The PDK used here is IHP SG13G2 with a modified .lib file: the timing, capacitance and power values were changed, while the .lef, .gds and wire RC files are unchanged. All results below are for the modified .lib, and differ from what the original PDK gives.

<file path="src/rtl/pmu_sleep_ctrl.sv">
// rtl/pmu_sleep_ctrl.sv - HF clock sleep/wake sequencer on the always-on clock.
// One shared down-counter times WARM, DRAIN and OFF; wake requests use fixed priority, bit 0 first.
module pmu_sleep_ctrl #(
  parameter int STARTUP_CYCLES = 8,
  parameter int DRAIN_CYCLES   = 4,
  parameter int MIN_OFF_CYCLES = 2
) (
  input  logic       clk,
  input  logic       rst,
  input  logic       sleep_req,
  input  logic [3:0] wake_req,
  output logic       clkhf_powerup,
  output logic       clkhf_enable,
  output logic       cpu_stall,
  output logic       hf_ready,
  output logic [3:0] wake_grant,
  output logic [1:0] wake_cause,
  output logic [7:0] sleep_count,
  output logic [2:0] state_o
);

  localparam logic [2:0] S_BOOT  = 3'd0;
  localparam logic [2:0] S_WARM  = 3'd1;
  localparam logic [2:0] S_RUN   = 3'd2;
  localparam logic [2:0] S_DRAIN = 3'd3;
  localparam logic [2:0] S_GATE  = 3'd4;
  localparam logic [2:0] S_OFF   = 3'd5;

  localparam logic [7:0] L_WARM  = 8'(STARTUP_CYCLES - 1);
  localparam logic [7:0] L_DRAIN = 8'(DRAIN_CYCLES - 1);
  localparam logic [7:0] L_OFF   = 8'(MIN_OFF_CYCLES - 1);

  logic [2:0] r_state;
  logic [2:0] w_state_nxt;
  logic [7:0] r_cnt;
  logic [1:0] r_winner;
  logic       r_wake_pend;
  logic [3:0] r_wake_grant;
  logic [1:0] r_wake_cause;
  logic [7:0] r_sleep_count;
  logic       w_any_wake;
  logic       w_cnt_zero;
  logic [1:0] w_win;

  assign w_any_wake = |wake_req;
  assign w_cnt_zero = (r_cnt == 8'd0);

  always_comb begin
    w_win = 2'd0;
    if (wake_req[0])      w_win = 2'd0;
    else if (wake_req[1]) w_win = 2'd1;
    else if (wake_req[2]) w_win = 2'd2;
    else if (wake_req[3]) w_win = 2'd3;
  end

  always_ff @(posedge clk or posedge rst) begin
    if (rst) r_state <= S_BOOT;
    else     r_state <= w_state_nxt;
  end

  always_comb begin
    w_state_nxt = r_state;
    case (r_state)
      S_BOOT:  w_state_nxt = S_WARM;
      S_WARM:  if (w_cnt_zero) w_state_nxt = S_RUN;
      S_RUN:   if (sleep_req && !w_any_wake) w_state_nxt = S_DRAIN;
      // a wake during drain cancels the sleep before the clock is gated
      S_DRAIN: begin
        if (w_any_wake)      w_state_nxt = S_RUN;
        else if (w_cnt_zero) w_state_nxt = S_GATE;
      end
      S_GATE:  w_state_nxt = S_OFF;
      S_OFF:   if (w_cnt_zero && w_any_wake) w_state_nxt = S_WARM;
      default: w_state_nxt = S_BOOT;
    endcase
  end

  always_comb begin
    clkhf_powerup = 1'b0;
    clkhf_enable  = 1'b0;
    cpu_stall     = 1'b1;
    hf_ready      = 1'b0;
    case (r_state)
      S_WARM:  clkhf_powerup = 1'b1;
      S_RUN: begin
        clkhf_powerup = 1'b1;
        clkhf_enable  = 1'b1;
        cpu_stall     = 1'b0;
        hf_ready      = 1'b1;
      end
      S_DRAIN: begin
        clkhf_powerup = 1'b1;
        clkhf_enable  = 1'b1;
      end
      S_GATE:  clkhf_powerup = 1'b1;
      default: ;
    endcase
  end

  always_ff @(posedge clk or posedge rst) begin
    if (rst) begin
      r_cnt         <= 8'd0;
      r_winner      <= 2'd0;
      r_wake_pend   <= 1'b0;
      r_wake_grant  <= 4'd0;
      r_wake_cause  <= 2'd0;
      r_sleep_count <= 8'd0;
    end else begin
      r_wake_grant <= 4'd0;

      if (w_state_nxt != r_state && w_state_nxt == S_WARM)       r_cnt <= L_WARM;
      else if (w_state_nxt != r_state && w_state_nxt == S_DRAIN) r_cnt <= L_DRAIN;
      else if (w_state_nxt != r_state && w_state_nxt == S_OFF)   r_cnt <= L_OFF;
      else if (!w_cnt_zero)                                      r_cnt <= r_cnt - 8'd1;

      if (r_state == S_BOOT) r_wake_pend <= 1'b0;

      // the winner is captured when leaving OFF and reported once the clock is settled
      if (r_state == S_OFF && w_state_nxt == S_WARM) begin
        r_winner    <= w_win;
        r_wake_pend <= 1'b1;
      end

      if (r_state == S_WARM && w_state_nxt == S_RUN && r_wake_pend) begin
        r_wake_grant <= 4'b0001 << r_winner;
        r_wake_cause <= r_winner;
        r_wake_pend  <= 1'b0;
      end

      if (r_state == S_DRAIN && w_state_nxt == S_RUN) begin
        r_wake_grant <= 4'b0001 << w_win;
        r_wake_cause <= w_win;
      end

      if (r_state == S_DRAIN && w_state_nxt == S_GATE && r_sleep_count != 8'hFF)
        r_sleep_count <= r_sleep_count + 8'd1;
    end
  end

  assign wake_grant  = r_wake_grant;
  assign wake_cause  = r_wake_cause;
  assign sleep_count = r_sleep_count;
  assign state_o     = r_state;

endmodule

</file>
<file path="config.mk">
export PLATFORM = ihp-sg13g2
export DESIGN_NAME = pmu_sleep_ctrl
export DESIGN_NICKNAME = d
export VERILOG_FILES = /design/src/rtl/pmu_sleep_ctrl.sv
export SDC_FILE = /design/constraint.sdc
export NUM_CORES = 1
export LEC_CHECK = 0
export BUFFER_PORTS_ARGS = -buffer_cell sg13g2_buf_2
export CAP_MARGIN = 20
export CELL_PAD_IN_SITES_DETAIL_PLACEMENT = 0
export CELL_PAD_IN_SITES_GLOBAL_PLACEMENT = 2
export CORE_ASPECT_RATIO = 0.8
export CORE_UTILIZATION = 41
export CTS_BUF_LIST = sg13g2_buf_4
export CTS_CLUSTER_DIAMETER = 200
export DETAILED_ROUTE_END_ITERATION = 10
export GPL_ROUTABILITY_DRIVEN = 0
export LIB_FILES = /design/modified/sg13g2_stdcell_typ_1p20V_25C.lib
export PLACE_DENSITY_LB_ADDON = 0.12
export SETUP_SLACK_MARGIN = 0.5
export SLEW_MARGIN = 20
export SYNTH_ARGS = -nofsm -noshare
export SYNTH_HDL_FRONTEND = slang
export SYNTH_SLANG_ARGS = --single-unit
export TNS_END_PERCENT = 30
</file>
<file path="constraint.sdc">
create_clock -name clk -period 3.5 [get_ports clk]
set_input_delay 0.7 -clock clk [delete_from_list [all_inputs] [get_ports clk]]
set_output_delay 0.7 -clock clk [all_outputs]
set_load 0.05 [all_outputs]
</file>
<file path="ihp-sg13g2_excerpts/config.mk">
# Some lines of ihp-sg13g2/config.mk
# The design's config.mk overrides what is set with ?=.
export DONT_USE_CELLS += \
sg13g2_lgcp_1 \
sg13g2_sighold \
sg13g2_slgcp_1 \
sg13g2_dfrbp_2
export MIN_ROUTING_LAYER    ?= Metal2
export MAX_ROUTING_LAYER    ?= Metal5
</file>
<file path="ihp-sg13g2_excerpts/tech.lef">
# Some lines of ihp-sg13g2/lef/sg13g2_tech.lef
LAYER Metal1
  TYPE ROUTING ;
  DIRECTION HORIZONTAL ;
  PITCH 0.42 ;
  WIDTH 0.16 ;
END Metal1
LAYER Metal2
  TYPE ROUTING ;
  DIRECTION VERTICAL ;
  PITCH 0.48 ;
  WIDTH 0.20 ;
END Metal2
LAYER Metal3
  TYPE ROUTING ;
  DIRECTION HORIZONTAL ;
  PITCH 0.42 ;
  WIDTH 0.20 ;
END Metal3
LAYER Metal4
  TYPE ROUTING ;
  DIRECTION VERTICAL ;
  PITCH 0.48 ;
  WIDTH 0.20 ;
END Metal4
LAYER Metal5
  TYPE ROUTING ;
  DIRECTION HORIZONTAL ;
  PITCH 0.42 ;
  WIDTH 0.20 ;
END Metal5
# Some lines of ihp-sg13g2/lef/sg13g2_stdcell.lef
SITE CoreSite
  CLASS CORE ;
  SIZE 0.48 BY 3.78 ;
END CoreSite
</file>
<file path="ihp-sg13g2_excerpts/setRC.tcl">
# Some lines of ihp-sg13g2/setRC.tcl
# Resistance in kohm and capacitance in pF, per um of wire. Final timing uses extracted values instead.
set_layer_rc -layer Metal2 -resistance 2.53519E-03 -capacitance 1.69121E-04
set_layer_rc -layer Metal3 -resistance 1.54329E-03 -capacitance 1.82832E-04
set_layer_rc -layer Metal4 -resistance 6.31424E-04 -capacitance 1.66454E-04
set_layer_rc -layer Metal5 -resistance 6.84051E-04 -capacitance 8.57431E-05
set_wire_rc -signal -resistance 2.07259E-03 -capacitance 1.73072E-04
set_wire_rc -clock -resistance 2.48603E-03 -capacitance 1.44812E-04
</file>
<file path="ihp-sg13g2_excerpts/modified/cells.lib">
/* modified .lib: these are not the original PDK's values */
/* Excerpt of the modified library that the flow read. Cells: for some kinds of gate, the type with
   the most instances after synthesis (run 1). Some cells of the worst setup path after synthesis
   (run 1) are included. Some of that path's arcs have their delay table, with only the index points
   near the path's slews and loads. Further tables are examples, with their first few index points
   only. Everything else is left out. */
/* /design/modified/sg13g2_stdcell_typ_1p20V_25C.lib (modified) */
library (sg13g2_stdcell_typ_1p20V_25C) {
  delay_model : table_lookup;
  capacitive_load_unit (1,pf);
  leakage_power_unit : "1pW";
  time_unit : "1ns";
  voltage_unit : "1V";
  nom_voltage : 1.2;
  power_lut_template (POWER_7x7ds1) {
    variable_1 : input_transition_time;
    variable_2 : total_output_net_capacitance;
  }
  lu_table_template (TIMING_DELAY_7x7ds1) {
    variable_1 : input_net_transition;
    variable_2 : total_output_net_capacitance;
  }
  power_lut_template (passive_POWER_7x1ds1) {
    variable_1 : input_transition_time;
  }
  cell (sg13g2_a22oi_1) {
    area : 10.8486;
    cell_leakage_power : 97.2055;
    pin (Y) {
      direction : "output";
      function : "!((A1*A2)+(B1*B2))";
      timing () {
        related_pin : "A1";
        timing_sense : negative_unate;
        timing_type : combinational;
        cell_rise (TIMING_DELAY_7x7ds1) {
          index_1 ("0.0186, 0.0966, 0.174");
          index_2 ("0.001, 0.0234");
          values ( \
            "0.0751647, 0.257914", \
            "0.114019, 0.30421", \
            "0.137124, 0.342745" \
          );
        }
      }
    }
    pin (A1) {
      direction : "input";
      capacitance : 0.00304154;
    }
    pin (A2) {
      direction : "input";
      capacitance : 0.00303378;
    }
    pin (B1) {
      direction : "input";
      capacitance : 0.00297711;
    }
    pin (B2) {
      direction : "input";
      capacitance : 0.00295508;
    }
  }
  cell (sg13g2_and2_1) {
    area : 9.072;
    cell_leakage_power : 123.849;
    pin (X) {
      direction : "output";
      function : "(A*B)";
      timing () {
        related_pin : "A";
        timing_sense : positive_unate;
        timing_type : combinational;
        cell_rise (TIMING_DELAY_7x7ds1) {
          index_1 ("0.0186, 0.0966, 0.174");
          index_2 ("0.001, 0.0234");
          values ( \
            "0.119335, 0.243148", \
            "0.177277, 0.302841", \
            "0.2153, 0.342351" \
          );
        }
      }
    }
    pin (A) {
      direction : "input";
      capacitance : 0.00292394;
    }
    pin (B) {
      direction : "input";
      capacitance : 0.00291654;
    }
  }
  cell (sg13g2_buf_4) {
    area : 14.5152;
    cell_leakage_power : 266.51;
    pin (X) {
      direction : "output";
      function : "A";
      timing () {
        related_pin : "A";
        timing_sense : positive_unate;
        timing_type : combinational;
        cell_rise (TIMING_DELAY_7x7ds1) {
          index_1 ("0.0186, 0.0966");
          index_2 ("0.001, 0.0936");
          values ( \
            "0.0843266, 0.174302", \
            "0.133949, 0.225331" \
          );
        }
      }
    }
    pin (A) {
      direction : "input";
      capacitance : 0.00429449;
    }
  }
  cell (sg13g2_dfrbpq_1) {
    area : 48.9888;
    cell_leakage_power : 469.675;
    pin (Q) {
      direction : "output";
      function : "IQ";
      timing () {
        related_pin : "CLK";
        timing_sense : non_unate;
        timing_type : rising_edge;
        cell_rise (TIMING_DELAY_7x7ds1) {
          index_1 ("0.0186, 0.0966, 0.174");
          index_2 ("0.039, 0.0648, 0.108");
          values ( \
            "0.341685, 0.434397, 0.588606", \
            "0.391043, 0.483293, 0.637604", \
            "0.423986, 0.516222, 0.670485" \
          );
        }
      }
    }
    pin (CLK) {
      direction : "input";
      capacitance : 0.00296356;
      internal_power () {
        rise_power (passive_POWER_7x1ds1) {
          index_1 ("0.0186, 0.0966");
          values ( \
            "0.00806416, 0.00778216" \
          );
        }
      }
    }
    pin (D) {
      direction : "input";
      capacitance : 0.00151899;
    }
    pin (RESET_B) {
      direction : "input";
      capacitance : 0.00544273;
    }
    ff (IQ,IQN) {
      clear : "RESET_B'";
      clocked_on : "CLK";
      next_state : "D";
    }
  }
  cell (sg13g2_inv_1) {
    area : 5.4432;
    cell_leakage_power : 34.0217;
    pin (Y) {
      direction : "output";
      function : "!(A)";
      timing () {
        related_pin : "A";
        timing_sense : negative_unate;
        timing_type : combinational;
        cell_fall (TIMING_DELAY_7x7ds1) {
          index_1 ("0.3294, 0.6408");
          index_2 ("0.039, 0.0648");
          values ( \
            "0.356142, 0.462033", \
            "0.487013, 0.627013" \
          );
        }
      }
    }
    pin (A) {
      direction : "input";
      capacitance : 0.00369901;
    }
  }
  cell (sg13g2_mux2_1) {
    area : 18.144;
    cell_leakage_power : 179.827;
    pin (X) {
      direction : "output";
      function : "(!S*A0)+(S*A1)";
      timing () {
        related_pin : "A0";
        timing_sense : positive_unate;
        timing_type : combinational;
        cell_rise (TIMING_DELAY_7x7ds1) {
          index_1 ("0.0186, 0.0966");
          index_2 ("0.001, 0.0234, 0.039");
          values ( \
            "0.0948702, 0.179673, 0.232977", \
            "0.137516, 0.222718, 0.276138" \
          );
        }
      }
      internal_power () {
        related_pin : "S";
        rise_power (POWER_7x7ds1) {
          index_1 ("0.0186, 0.0966, 0.174");
          index_2 ("0.001, 0.0234");
          values ( \
            "0.00707988, 0.00737675", \
            "0.00700864, 0.00729045", \
            "0.0069843, 0.00721089" \
          );
        }
      }
    }
    pin (A0) {
      direction : "input";
      capacitance : 0.00308641;
    }
    pin (A1) {
      direction : "input";
      capacitance : 0.00320192;
    }
    pin (S) {
      direction : "input";
      capacitance : 0.00560584;
    }
  }
  cell (sg13g2_nand3_1) {
    area : 9.072;
    cell_leakage_power : 65.3886;
    pin (Y) {
      direction : "output";
      function : "!(A*B*C)";
      timing () {
        related_pin : "A";
        timing_sense : negative_unate;
        timing_type : combinational;
        cell_rise (TIMING_DELAY_7x7ds1) {
          index_1 ("0.0186, 0.0966, 0.174");
          index_2 ("0.001, 0.0234");
          values ( \
            "0.039965, 0.139444", \
            "0.076899, 0.206494", \
            "0.0952263, 0.259776" \
          );
        }
      }
    }
    pin (A) {
      direction : "input";
      capacitance : 0.00331174;
    }
    pin (B) {
      direction : "input";
      capacitance : 0.00346091;
    }
    pin (C) {
      direction : "input";
      capacitance : 0.00342605;
    }
  }
  cell (sg13g2_nor2_1) {
    area : 7.2576;
    cell_leakage_power : 40.6325;
    pin (Y) {
      direction : "output";
      function : "!(A+B)";
      internal_power () {
        related_pin : "B";
        rise_power (POWER_7x7ds1) {
          index_1 ("0.0186, 0.0966");
          index_2 ("0.001, 0.0234, 0.039");
          values ( \
            "0.00298437, 0.00354257, 0.00354592", \
            "0.00287292, 0.00320416, 0.00325161" \
          );
        }
      }
    }
    pin (A) {
      direction : "input";
      capacitance : 0.00416573;
    }
    pin (B) {
      direction : "input";
      capacitance : 0.00399911;
    }
  }
  cell (sg13g2_nor2b_1) {
    area : 9.072;
    pin (Y) {
      direction : "output";
      function : "!(A+!B_N)";
      timing () {
        related_pin : "B_N";
        timing_sense : positive_unate;
        timing_type : combinational;
        cell_rise (TIMING_DELAY_7x7ds1) {
          index_1 ("0.3294, 0.6408");
          index_2 ("0.039, 0.0648, 0.108");
          values ( \
            "0.42229, 0.5873, 0.86312", \
            "0.471985, 0.637248, 0.913291" \
          );
        }
      }
    }
    pin (A) {
      direction : "input";
      capacitance : 0.00400517;
    }
    pin (B_N) {
      direction : "input";
      capacitance : 0.00310432;
    }
  }
  cell (sg13g2_o21ai_1) {
    area : 9.072;
    cell_leakage_power : 75.984;
    pin (Y) {
      direction : "output";
      function : "!((A1+A2)*B1)";
      timing () {
        related_pin : "A1";
        timing_sense : negative_unate;
        timing_type : combinational;
        cell_rise (TIMING_DELAY_7x7ds1) {
          index_1 ("0.0186, 0.0966, 0.174");
          index_2 ("0.001, 0.0234");
          values ( \
            "0.102936, 0.344386", \
            "0.146836, 0.394289", \
            "0.175381, 0.436998" \
          );
        }
      }
    }
    pin (A1) {
      direction : "input";
      capacitance : 0.00310183;
    }
    pin (A2) {
      direction : "input";
      capacitance : 0.00307335;
    }
    pin (B1) {
      direction : "input";
      capacitance : 0.00295286;
    }
  }
  cell (sg13g2_or4_1) {
    area : 14.5152;
    cell_leakage_power : 93.0817;
    pin (X) {
      direction : "output";
      function : "(A+B+C+D)";
      timing () {
        related_pin : "A";
        timing_sense : positive_unate;
        timing_type : combinational;
        cell_rise (TIMING_DELAY_7x7ds1) {
          index_1 ("0.0186, 0.0966, 0.174");
          index_2 ("0.001, 0.0234, 0.039");
          values ( \
            "0.109431, 0.222249, 0.293829", \
            "0.179221, 0.291791, 0.363395", \
            "0.227446, 0.342018, 0.413361" \
          );
        }
      }
    }
    pin (A) {
      direction : "input";
      capacitance : 0.00235494;
    }
    pin (B) {
      direction : "input";
      capacitance : 0.00227241;
    }
    pin (C) {
      direction : "input";
      capacitance : 0.00224259;
    }
    pin (D) {
      direction : "input";
      capacitance : 0.00216788;
    }
  }
  cell (sg13g2_xnor2_1) {
    area : 14.5152;
    cell_leakage_power : 95.4358;
    pin (Y) {
      direction : "output";
      function : "!(A^B)";
      timing () {
        related_pin : "A";
        timing_sense : non_unate;
        timing_type : combinational;
        cell_rise (TIMING_DELAY_7x7ds1) {
          index_1 ("0.0186, 0.0966, 0.174");
          index_2 ("0.001, 0.0234");
          values ( \
            "0.0799623, 0.27403", \
            "0.120449, 0.321317", \
            "0.145599, 0.362159" \
          );
        }
      }
    }
    pin (A) {
      direction : "input";
      capacitance : 0.00584666;
    }
    pin (B) {
      direction : "input";
      capacitance : 0.00529184;
    }
  }
}
</file>
(results with the modified .lib)
# --- After elaboration in Yosys (flattened, before gate mapping) ---
# Cells that the tools add are included.
word_totals:
  register_bits: 28
  latch_bits: 0
  ramBits: 0
  mem_bits_ro: 0
  out_inout_bits: 21
  wordCells: 68
  memories: 0
op_classes:
  add_sub_neg: 2
  multipliers: 0
  div_mod_pow: 0
  order_cmp: 0
  n_eq_ne: 13
  shifts: 2
  n_mux: 25
  n_bitwise: 0
  reduce_logical: 19
ops:
  columns: ["op", "count"]
  rows:
  - ["$mux W8", 4]
  - ["$pmux W3 S6", 1]
  - ["$mux W3", 5]
  - ["$eq A3 B2 Y1 const B", 4]
  - ["$eq A3 B3 Y1 const B", 4]
  - ["$mux W2", 6]
  - ["$logic_and A1 B1 Y1", 11]
  - ["$add A8 B1 Y8 const B", 1]
  - ["$logic_not A8 Y1", 1]
  - ["$mux W4", 2]
  - ["$ne A8 B8 Y1 const B", 1]
  - ["$reduce_or A4 Y1", 2]
  - ["$shl A1 B2 Y4 const A", 2]
  - ["$sub A8 B1 Y8 const B", 1]
  - ["$mux W1", 7]
  - ["$eq A3 B1 Y1 const B", 2]
  - ["$ne A4 B1 Y1 const B", 1]
  - ["$logic_not A3 Y1", 1]
  - ["$ne A3 B3 Y1", 1]
  - ["$reduce_bool A3 Y1", 1]
  - ["$reduce_bool A2 Y1", 1]
  - ["$reduce_or A2 Y1", 1]
  - ["$logic_not A1 Y1", 1]

# --- Longest topological paths before layout ---
# Gate-level depths: netlist (run 1).
depth:
  depth_word: 10
  mapped_depth: 6

# --- Worst setup path before layout (run 1) ---
# OpenSTA, ideal clock, no wires.
synth_path:
  path_type: "register -> output"
  from: "reg r_state[1] (netlist: state_o[1])"
  to: "out cpu_stall"
  arrival_time_ps: 2128
  setup_slack_ps: 672
  path_stages_with_launch: 4
  n_path_buf: 0
  cell_sequence: "dfrbpq_1 > nor2b_1 > nor2b_1 > inv_1"
synth_between:
  elab_chain_cells: 2
synth_lines:
  columns: ["element", "line", "text"]
  rows:
  - ["start: declaration", "33", "logic [2:0] r_state;"]
  - ["start signal: assignment", "58", "else r_state <= w_state_nxt;"]
  - ["$eq A3 B2 Y1", "83", "case (r_state)"]
  - ["$mux W1", "83", null]
  - ["end: declaration", "14", "output logic cpu_stall,"]
# Every way passes these cells.

# --- Final worst setup path (run 1) ---
layout_path:
  from: "in wake_req[0]"
  to: "reg r_sleep_count[6] (netlist: sleep_count[6])"
layout_between:
  elab_chain_cells: 8
  elab_cells_between_ends: 11
layout_lines:
  columns: ["element", "line", "text"]
  rows:
  - ["start: declaration", "11", "input logic [3:0] wake_req,"]
  - ["$reduce_or A4 Y1 (*)", "45", "assign w_any_wake = |wake_req;"]
  - ["$logic_not A1 Y1", "66", "S_RUN: if (sleep_req && !w_any_wake) w_state_nxt = S_DRAIN;"]
  - ["$logic_and A1 B1 Y1", "66", null]
  - ["$mux W3", "66", null]
  - ["$pmux W3 S6 (*)", "63", "case (r_state)"]
  - ["$eq A3 B3 Y1 (*)", "135", "if (r_state == S_DRAIN && w_state_nxt == S_GATE && r_sleep_count != 8'hFF)"]
  - ["$logic_and A1 B1 Y1 (*) (2 in a row)", "135", null]
  - ["end signal: assignment", "136", "r_sleep_count <= r_sleep_count + 8'd1;"]
  - ["end: declaration", "40", "logic [7:0] r_sleep_count;"]
# Every way passes the cells marked *; elsewhere a longest branch is shown, timed or not.
# A chain may end at the register's enable or synchronous reset.

# --- The excerpt's cells in the synthesized netlist (run 1) ---
synth_cells_by_type:
  columns: ["cell", "count", "area_um2"]
  rows:
  - ["dfrbpq_1", 28, 1371.7]
  - ["nor2_1", 13, 94.3]
  - ["o21ai_1", 9, 81.6]
  - ["inv_1", 9, 49.0]
  - ["nand3_1", 7, 63.5]
  - ["mux2_1", 6, 108.9]
  - ["xnor2_1", 5, 72.6]
  - ["a22oi_1", 5, 54.2]
  - ["or4_1", 4, 58.1]
  - ["nor2b_1", 4, 36.3]
  - ["buf_4", 3, 43.5]
  - ["and2_1", 3, 27.2]
  - ["types not in the excerpt (17)", 54, 589.7]
  - ["all cells", 150, 2650.6]

# --- Worst setup path after synthesis (run 1), arc by arc ---
# OpenSTA, ideal clock, no wires.
synth_path_start:
  path_type: "register -> output"
  launch_clock_arrival_ns: 0.0000
synth_path_arcs:
  columns: ["cell", "pins", "edges", "in_slew_ns", "load_pF", "cell_delay_ns"]
  rows:
  - ["dfrbpq_1", "CLK to Q", "rise to rise", 0.0000, 0.0776, 0.4682]
  - ["nor2b_1", "B_N to Y", "rise to rise", 0.4130, 0.0670, 0.6148]
  - ["nor2b_1", "B_N to Y", "rise to rise", 0.6196, 0.0538, 0.5632]
  - ["inv_1", "A to Y", "rise to fall", 0.5027, 0.0500, 0.4822]
synth_capture:
  arrival_time_ns: 2.1284
  required_ns: 2.8000
  setup_slack_ns: 0.6716

(results with the modified .lib)
==> impl_results.md, run 1 <==
* Status: finished clean
* Grt total ovfl at 0
* Tapcells at 0
* Final period util at 0.642
* Worst EP required at 3.60 ns
* Clock buffer depth at 2
* Initial antenna violation count at 0
* WHS Endpoint: sleep_count[1]
* Detailed Routing Iterations Pass 1 at 4
* Total of max-cap violations at 0
* Least-Margin Pin Slew at 0.496 ns
* CP max-delay cell: or4_1
* Register bit total from synthesis at 28
* Clock skew at about 0.0039 ns
* Relative slew slack at 0.802
* Worst setup SP type: input pin
* WL final at 4640 um
* H-tree depth at 2
* Worst hold path class: reg2reg
* DR vias/cell at 6.29
* GRT Total Usage at 0.0532
* Critical setup path kind: in2reg
* # hold bufs at CTS at 0
* ANT cells at 0
* R2r startpoint: r_cnt[0]
* WP buf/inv at 1
* Die height at 107 um
* Die width at 125 um
* Largest net degree at the start of global routing at 9
* DR WL Metal3 at approximately 2100 um
* Die area at 13,400 um^2
* Skew-Pair Late Insertion Delay at 0.24 ns
* Share of layout cells above drive strength 1 at 0.200
* Syn Area/Cell at 17.7 um^2
* Gate Count Post-Synth at 150
* Flop2flop setup slack at 1.37 ns
* Setup total negative slack at 0 ns
* Fin. Hold Viols at 0
* Filler Cells Inserted at 360
* Buffers on Ports at 27
* CTS tree: done
* Syn nets at 157
* Root buffer cell: buf_4
* Reg2reg path depth at 4
* Clock Pin Slew Worst Setup and Hold Paths at 0.06 ns
* Cell family with most CP delay: simple AND/OR/NAND/NOR gates
* Final slew viol count at 0
* Cells resized by post-CTS repair at 0
* Hold_sp: sleep_count[1]
* Min-Delay Path Depth at 1
* Metal2 WL at 2450 um
* RSZ-0062 raised after global routing: false
* VDD IR max at roughly 1.7 mV
* CTS Sinks at 28
* Global-route wire length before repair at 7650 um
* Synth unique cells at 29
* Worst-path cell chain: buf_2, or4_2, or4_1, nor4_2, mux2_1
* Site row count at 18
* Max-fanout violation count at 0
* Initial Util at 0.436
* DR vias at 1,164
* CP Capture Type: flip-flop
* Post-DP HPWL at 3620 um
* Core area at 6070 um^2
* Num ports at 28
* Core Util, Final at 0.488
* Arrival time worst endpoint at ~2.3 ns
* Max frequency at 445 MHz
* Nets at 194
* Metal4 wire length at 63 um
* PD cells at 257 nW/um^2
* Inserted Clock Buffers at 5
* # setup viols final at 0
* Min Clock Period, post-route at 2.25 ns
* Antenna Violating Nets Remaining at 0
* # DRC at 0
* Cell leakage power at 198 nW
* Seq/Total Area, Yosys at 0.517
* Yosys warnings at 1
* CP max stage delay at 0.56 ns
* DR WL/cell at 25.1 um
* Setup bufs post-CTS at 0
* Drt initial violations at between 60 and 70
* CP max FO at 8
* FF-to-FF End: sleep_count[6]
* Vias in the first global route at approximately 1,200
* Area delta synth->final at 11.9%
* Mapped Area at 2650 um^2
[power by group]
group	switching, mW	internal, mW
combinational	0.155	0.0906
clock	0.0683	0.0735
sequential	0.0229	0.351
total	0.246	0.515
[synthesized netlist by cell type (all sizes together)]
cell | n | area, um^2
xor2 | 3 | 43.5
a21oi | 5 | 45.4
dfrbpq | 28 | 1370
o21ai | 9 | 81.6
nand3 | 7 | 63.5
or2 | 2 | 18.1
buf | 5 | 59.9
a22oi | 5 | 54.2
or4 | 5 | 74.4
nand2b | 6 | 54.4
nand2 | 3 | 21.8
nor2b | 4 | 36.3
or3 | 3 | 41.7
and2 | 3 | 27.2
a21o | 3 | 38.1
inv | 9 | 49.0
nor4 | 7 | 98.0
nand4 | 3 | 32.7
nand3b | 3 | 38.1
xnor2 | 5 | 72.6
nor2 | 13 | 94.3
nor3 | 11 | 99.8
and3 | 2 | 25.4
mux2 | 6 | 109
[cell type report]
type | count | area (um^2) | share of cell area
inverters | 9 | 49.0 | 0.0165
flip-flops and latches | 28 | 1370 | 0.462
multi-input cells | 108 | 1170 | 0.394
clock buffers | 5 | 72.6 | 0.0245
repair buffers | 35 | 303 | 0.102
[state kept, by name, indices dropped and copies added (netlist names)]
name and count:
wake_grant 4, r_winner 2, state_o 3, r_wake_pend 1
r_cnt 8, sleep_count 8, wake_cause 2
[routing by layer]
layer | vias to the layer above | part of all wire | GRT usage
Metal1 | 625 | - | -
Metal2 | 527 | 0.53 | 0.137
Metal3 | 12 | 0.46 | 0.0836
Metal4 | 0 | 0.014 | 0.000375
Metal5 | - | 0 | 0
[cells by family after synthesis]
group,after synthesis,share of synthesized area
compound gates,22,0.0828
buf+inv,14,0.0411
xor+xnor,8,0.0438
flops,28,0.517
simple gates,72,0.274
mux,6,0.0411
[worst max path at each step]
stage                           start  slack [ns]             end  depth (start not counted)
after floorplan            state_o[1]        0.67       cpu_stall                          3
after global placement    wake_req[0]        1.02  sleep_count[6]                          5
after detailed placement  wake_req[0]        0.99  sleep_count[6]                          5
after CTS                 wake_req[0]        1.26  sleep_count[6]                          5
after global routing       state_o[1]        1.15       cpu_stall                          5
final                     wake_req[0]        1.25  sleep_count[6]                          5
[metrics by stage]
step | hold WS, ns | area [um^2] | worst slack [ns] | instances | total power, mW
finish | 0.431 | 2970 | 1.25 | 185 | 0.761
global route | 0.461 | 2970 | 1.15 | 185 | 0.805
CTS | 0.439 | 2970 | 1.26 | 185 | 0.770
detailed placement | 0.416 | 2890 | 0.992 | 180 | 0.627
global placement | 0.404 | 2890 | 1.02 | 180 | 0.626
floorplan | 0.397 | 2650 | 0.672 | 150 | 0.560
[cells in the final DEF, fill, tap and decap left out, types with 4 or more instances in the layout]
cell type and instances:
nor3_1 11, or4_1 4, mux2_1 6, nor2b_1 4
xnor2_1 5, dfrbpq_1 28, buf_4 5, inv_1 9
buf_1 8, buf_2 27, a21oi_1 5, o21ai_1 9
nor2_1 13, nor4_1 5, a22oi_1 5, nand3_1 7
nand2b_1 6
No activity file was read; power rests on OpenSTA's default activity.
==> run 2, diff against run 1 <==
--- a/config.mk
+++ b/config.mk
@@ -10,7 +10,7 @@
 export CELL_PAD_IN_SITES_DETAIL_PLACEMENT = 0
 export CELL_PAD_IN_SITES_GLOBAL_PLACEMENT = 2
 export CORE_ASPECT_RATIO = 0.8
-export CORE_UTILIZATION = 41
+export CORE_UTILIZATION = 35
 export CTS_BUF_LIST = sg13g2_buf_4
 export CTS_CLUSTER_DIAMETER = 200
 export DETAILED_ROUTE_END_ITERATION = 10
==> constraint.sdc (replaced) <==
create_clock -name clk -period 2 [get_ports clk]
set_input_delay 0.4 -clock clk [delete_from_list [all_inputs] [get_ports clk]]
set_output_delay 0.4 -clock clk [all_outputs]
set_load 0.05 [all_outputs]
(results with the modified .lib)
==> impl_results.md, run 2 (same netlist as run 1, synthesis figures left out) <==
* Drt initial violations at 52 (was 63)
* Flop2flop setup slack at 0.27 ns (was 1.37 ns)
* CTS Sinks at 28 (unchanged)
* Critical Path Start: r_cnt[0] (was wake_req[0])
* Pre-CTS setup slack at 0.0110 ns (was 0.992 ns)
* Detailed Routing Iterations Pass 1 at 4 (unchanged)
* Nets at 221 (was 194)
* DR vias/cell at 5.99 (was 6.29)
* Vias in the first global route at 1,379 (was 1,225)
* PD cells at 455 nW/um^2 (was 257 nW/um^2)
* CTS tree: done (unchanged)
* Max frequency at 577 MHz
* # setup viols final at 0 (unchanged)
* Non-Filler Instances at 214 (was 185)
* Initial antenna violation count at 0 (unchanged)
* Global-route wire length before repair at 8380 um (was 7650 um)
* Worst EP required at 2.08 ns (was 3.60 ns)
* CP max-delay cell: or4_1 (unchanged)
* Worst hold path class: reg2reg (unchanged)
* FF-to-FF End: sleep_count[4] (was sleep_count[6])
* H-tree depth at 2 (unchanged)
* Total of max-cap violations at 0 (unchanged)
* Int Power at 1.02 mW (was 515 uW)
* Arrival time worst endpoint at 1.81 ns (was 2.34 ns)
* Buffers on Ports at 27 (unchanged)
* Comb pwr share at 0.389 (was 0.323)
* Num ports at 28 (unchanged)
* Die height at 113 um (was 107 um)
* Final Total Pwr at 1.51 mW (was 761 uW)
* Grt total ovfl at 0 (unchanged)
* Least-Margin Pin Slew at 0.580 ns (was 0.496 ns)
* GRT Total Usage at 0.0498 (was 0.0532)
* Area delta synth->final at 24.9% (was 11.9%)
* Worst setup SP type: flip-flop (was input pin)
* VDD IR max at 4.24 mV (was 1.65 mV)
* Clock buffer depth at 2 (unchanged)
* Root buffer cell: buf_4 (unchanged)
* Reg2reg path depth at 5 (was 4)
* WL final at 5270 um (was 4640 um)
* Clock Pin Slew Worst Setup and Hold Paths at 0.07 ns (was 0.06 ns)
* Critical setup path kind: reg2reg (was in2reg)
* Commonest non-fill, non-tap cell in the layout: buf_2 (was dfrbpq_1)
* Antenna Violating Nets Remaining at 0 (unchanged)
* DR vias at 1,282 (was 1,164)
* Clock share of power at 0.177 (was 0.186)
* Die width at 132 um (was 125 um)
* Status: finished clean (unchanged)
* RSZ-0062 raised after global routing: true (was false)
* Fin. Hold Viols at 0 (unchanged)
* Site row count at 20 (was 18)
* Flop pwr share at 0.434 (was 0.491)
* Most frequent cells in the layout: buf_2 (32), buf_1 (25), dfrbpq_1 (19) (was dfrbpq_1 (28), buf_2 (27), nor2_1 (13))
* Placed cells at 193 (was 180)
* Max-fanout violation count at 0 (unchanged)
* DR WL/cell at 24.6 um (was 25.1 um)
* Relative slew slack at 0.769 (was 0.802)
* Switching Fraction at 0.323 (about the same)
* # DRC at 0 (unchanged)
* CP max stage delay at 0.38 ns (was 0.56 ns)
* Psw at 487 uW (was 246 uW)
* Core area at 7330 um^2 (was 6070 um^2)
* CP max FO at 8 (unchanged)
* Initial Util at 0.362 (was 0.436)
* Clock skew at 0.00532 ns (was 0.00394 ns)
* CP Capture Type: flip-flop (unchanged)
* Min Clock Period, post-route at 1.73 ns
* Share of layout cells above drive strength 1 at 0.308 (was 0.200)
* Final period util at 0.866
* Critical Path End: sleep_count[4] (was sleep_count[6])
* Setup total negative slack at 0 ns (unchanged)
* Crit path top cell by count: or4_1
* R2r startpoint: r_cnt[0] (unchanged)
* Worst-path cell chain: or4_1, or4_1, buf_4, nor4_2, xor2_1 (was buf_2, or4_2, or4_1, nor4_2, mux2_1)
* Post-DP HPWL at 3890 um (was 3620 um)
* Final slew viol count at 0 (unchanged)
* Die area at 14,900 um^2 (was 13,400 um^2)
* Tapcells at 0 (unchanged)
* ANT cells at 0 (unchanged)
* Inserted Clock Buffers at 5 (unchanged)
* Core Util, Final at 0.452 (was 0.488)
* Skew-Pair Late Insertion Delay at 0.25 ns (was 0.24 ns)
* PnR worst setup slack at 0.268 ns (was 1.25 ns)
* Largest net degree at the start of global routing at 9 (unchanged)
* Cell leakage power at 256 nW (was 198 nW)
## run 2: changes by cell type in the layout (fill, tap and decap cells not counted), sizes merged
cell / change
inv: +2
buf: +27
## run 2: layout make-up
class                   instances  area (um^2)
clock buffers                   5         72.6
clock inverters                 2         10.9
flip-flops and latches         28         1390
repair buffers                 62          562
multi-input cells             108         1230
inverters                       9         50.8
fillers                       455         4020
## run 2: worst min-delay path by stage
stage | start | to | slack (ns) | depth (start not counted)
6_report | sleep_count[4] | sleep_count[4] | 0.42 | 1
5_1_grt | state_o[2] | state_o[1] | 0.45 | 1
4_1_cts | sleep_count[4] | sleep_count[4] | 0.42 | 1
3_3_place_gp | sleep_count[4] | sleep_count[4] | 0.39 | 1
2_1_floorplan | r_wake_pend | r_wake_pend | 0.40 | 2
3_5_place_dp | sleep_count[4] | sleep_count[4] | 0.41 | 1
## run 2: critical path: cells and delay by family (launching register included)
family / cells / cell delay (ns)
and+or+nand+nor: 3 / 0.94
DFF: 1 / 0.26
xor gates and xnor gates: 1 / 0.21
buffers and inverters: 1 / 0.15
## run 2: power groups by stage
stage | combinational, mW | sequential [mW] | clock, mW
after floorplan | 0.265 | 0.723 | 0
after global placement | 0.472 | 0.660 | 0
after detailed placement | 0.469 | 0.662 | 0
after CTS | 0.502 | 0.655 | 0.274
after global routing | 0.635 | 0.657 | 0.291
final | 0.586 | 0.653 | 0.267
## run 2: per-layer routing
metal	global-route usage	up-vias	routed length, um
Metal4	0	0	59
Metal5	0	-	0
Metal3	0.0844	8	2410
Metal1	-	684	-
Metal2	0.120	590	2800
## run 2: timing repair
item                                    in CTS  in global routing
endpoints found under the setup margin      32                 32
hold buffers                                 0                  0
resized for setup                           11                 11
pin swaps                                    8                  5
setup buffers                                5                  9
## run 2: metrics by stage
step / area, um^2 / hold WS [ns]
floorplan: 2660 / 0.397
global placement: 3020 / 0.388
detailed placement: 3020 / 0.411
CTS: 3200 / 0.423
global route: 3310 / 0.455
finish: 3310 / 0.422
==> run 3, diff against run 2 <==
--- a/config.mk
+++ b/config.mk
@@ -17,6 +17,7 @@
 export GPL_ROUTABILITY_DRIVEN = 0
 export LIB_FILES = /design/modified/sg13g2_stdcell_typ_1p20V_25C.lib
 export PLACE_DENSITY_LB_ADDON = 0.12
+export RECOVER_POWER = 100
 export SETUP_SLACK_MARGIN = 0.5
 export SLEW_MARGIN = 20
 export SYNTH_ARGS = -nofsm -noshare
(results with the modified .lib)
==> impl_results.md, run 3 (same netlist as run 1, synthesis figures left out) <==
* Worst-path cell chain: buf_2, nor4_1, and3_1, buf_1, and3_1, nor3_1 (was or4_1, or4_1, buf_4, nor4_2, xor2_1)
* DR WL Metal3 at 2410 um (about the same)
* Initial Util at 0.362 (unchanged)
* Grt total ovfl at 0 (unchanged)
* CP max-delay cell: and3_1 (was or4_1)
* Total of max-cap violations at 0 (unchanged)
* CP Capture Type: flip-flop (unchanged)
* Flop2flop setup slack at 0.23 ns (was 0.27 ns)
* WHS Endpoint: sleep_count[4] (unchanged)
* Worst hold margin at 0.420 ns (was 0.422 ns)
* DR vias at 1,299 (was 1,282)
* Critical setup path kind: reg2reg (unchanged)
* CP max stage delay at 0.42 ns (was 0.38 ns)
* Clock Pin Slew Worst Setup and Hold Paths at 0.07 ns (about the same)
* Global-route wire length before repair at 8380 um (unchanged)
* DR WL/cell at 24.6 um (about the same)
* Critical Path Start: r_cnt[1] (was r_cnt[0])
* # hold bufs at CTS at 0 (unchanged)
* Worst hold path class: reg2reg (unchanged)
* Relative slew slack at 0.773 (was 0.769)
* Arrival time worst endpoint at 1.87 ns (was 1.81 ns)
* Initial antenna violation count at 0 (unchanged)
* Setup total negative slack at 0 ns (unchanged)
* Reg2reg path depth at 6 (was 5)
* Die width at 132 um (unchanged)
* # setup viols final at 0 (unchanged)
* Skew-Pair Late Insertion Delay at 0.25 ns (about the same)
* WL final at 5260 um (was 5270 um)
* DR vias/cell at 6.07 (was 5.99)
* H-tree depth at 2 (unchanged)
* Inserted Clock Buffers at 5 (unchanged)
* RSZ-0062 raised after global routing: true (unchanged)
* Status: finished clean (unchanged)
* Hold_sp: sleep_count[4] (unchanged)
* Root buffer cell: buf_4 (unchanged)
* # DRC at 0 (unchanged)
* Final period util at 0.885 (was 0.866)
* CTS tree: done (unchanged)
* Max-fanout violation count at 0 (unchanged)
* Die height at 113 um (unchanged)
* Crit path top cell by count: and3_1 (was or4_1)
* GRT Total Usage at 0.0498 (unchanged)
* Nets at 221 (unchanged)
* Drt initial violations at 68 (was 52)
* Antenna Violating Nets Remaining at 0 (unchanged)
* Buffers on Ports at 27 (unchanged)
* Cell leakage power at 257 nW (was 256 nW)
* Min-Delay Path Depth at 1 (unchanged)
* FF-to-FF End: state_o[1] (was sleep_count[4])
* Clock skew at 0.00456 ns (was 0.00532 ns)
* R2r startpoint: r_cnt[1] (was r_cnt[0])
* Largest net degree at the start of global routing at 9 (unchanged)
* Least-Margin Pin Slew at 0.570 ns (was 0.580 ns)
* Worst EP required at 2.10 ns (was 2.08 ns)
* Max frequency at 565 MHz (was 577 MHz)
* CTS Sinks at 28 (unchanged)
* Site row count at 20 (unchanged)
* Share of layout cells above drive strength 1 at 0.182 (was 0.308)
* Highest metal used: Metal4 (unchanged)
* Commonest non-fill, non-tap cell in the layout: buf_1 (was buf_2)
* Area delta synth->final at 22.4% (was 24.9%)
* VDD IR max at 4.22 mV (was 4.24 mV)
* Final slew viol count at 0 (unchanged)
* Fin. Hold Viols at 0 (unchanged)
* Post-DP HPWL at 3890 um (unchanged)
* Metal2 WL at 2740 um (was 2800 um)
* Vias in the first global route at 1,379 (unchanged)
* Clock buffer depth at 2 (unchanged)
* Die area at 14,900 um^2 (unchanged)
* Cell family with most CP delay: simple AND/OR/NAND/NOR gates (unchanged)
* WP buf/inv at 2 (was 1)
* Detailed Routing Iterations Pass 1 at 4 (unchanged)
* ANT cells at 0 (unchanged)
* Metal4 wire length at 111 um (was 59 um)
* CP max FO at 5 (was 8)
* Core Util, Final at 0.443 (was 0.452)
* Num ports at 28 (unchanged)
* Core area at 7330 um^2 (unchanged)
* Worst setup SP type: flip-flop (unchanged)
* Tapcells at 0 (unchanged)
* PD cells at 453 nW/um^2 (was 455 nW/um^2)
* Most frequent cells in the layout: buf_1 (46), dfrbpq_1 (20), nor2_1 (12) (was buf_2 (32), buf_1 (25), dfrbpq_1 (19))
* Min Clock Period, post-route at 1.77 ns (was 1.73 ns)
-- run 3: cell types whose count changed in the layout (fill, tap and decap cells not counted), moves of 2 or more --
| cell | delta |
|---|---|
| nor4_1 | +2 |
| nor4_2 | -2 |
| buf_1 | +21 |
| buf_2 | -21 |
-- run 3: metal layers --
| metal | up-vias | global-route usage |
|---|---|---|
| Metal5 | - | 0 |
| Metal4 | 0 | 0 |
| Metal3 | 16 | 0.0844 |
| Metal2 | 601 | 0.120 |
| Metal1 | 682 | - |
-- run 3: area by class of cell --
class                   instances  area, um^2
inverters                       9        50.8
flip-flops and latches         28        1390
clock buffers                   5        72.6
repair buffers                 62         524
fillers                       465        4090
multi-input cells             108        1200
clock inverters                 2        10.9
-- run 3: worst max path at each step --
stage / cells past startpoint / endpoint / slack, ns
after global routing: 6 / state_o[2] / 0.09
after floorplan: 5 / sleep_count[6] / 0.13
after detailed placement: 6 / sleep_count[4] / 0.01
after CTS: 5 / sleep_count[4] / 0.21
after global placement: 6 / sleep_count[6] / 0.03
final: 6 / state_o[1] / 0.23
-- run 3: worst register-to-register path, stage delays in order (launching register included) --
cell and delay [ns]:
dfrbpq_2 0.26, buf_2 0.10, nor4_1 0.29, and3_1 0.42, buf_1 0.21, and3_1 0.29
nor3_1 0.05
-- run 3: repair_timing --
action,4_1_cts,5_1_grt
pin swaps,8,5
setup buffers,5,9
gates cloned,0,0
setup endpoints to repair,32,32
resized for setup,11,11
-- run 3: through the flow --
step / instance area, um^2 / cells / power [mW] / worst slack (ns)
final: 3240 / 214 / 1.47 / 0.231
after global routing: 3240 / 214 / 1.55 / 0.0933
after CTS: 3200 / 205 / 1.43 / 0.213
after detailed placement: 3020 / 193 / 1.13 / 0.0110
after global placement: 3020 / 193 / 1.13 / 0.0350
after floorplan: 2660 / 150 / 0.989 / 0.131
-- run 3: where the power goes --
group,total [mW],switching (mW),internal [mW]
combinational,0.553,0.311,0.242
sequential,0.649,0.0323,0.617
clock,0.267,0.135,0.132
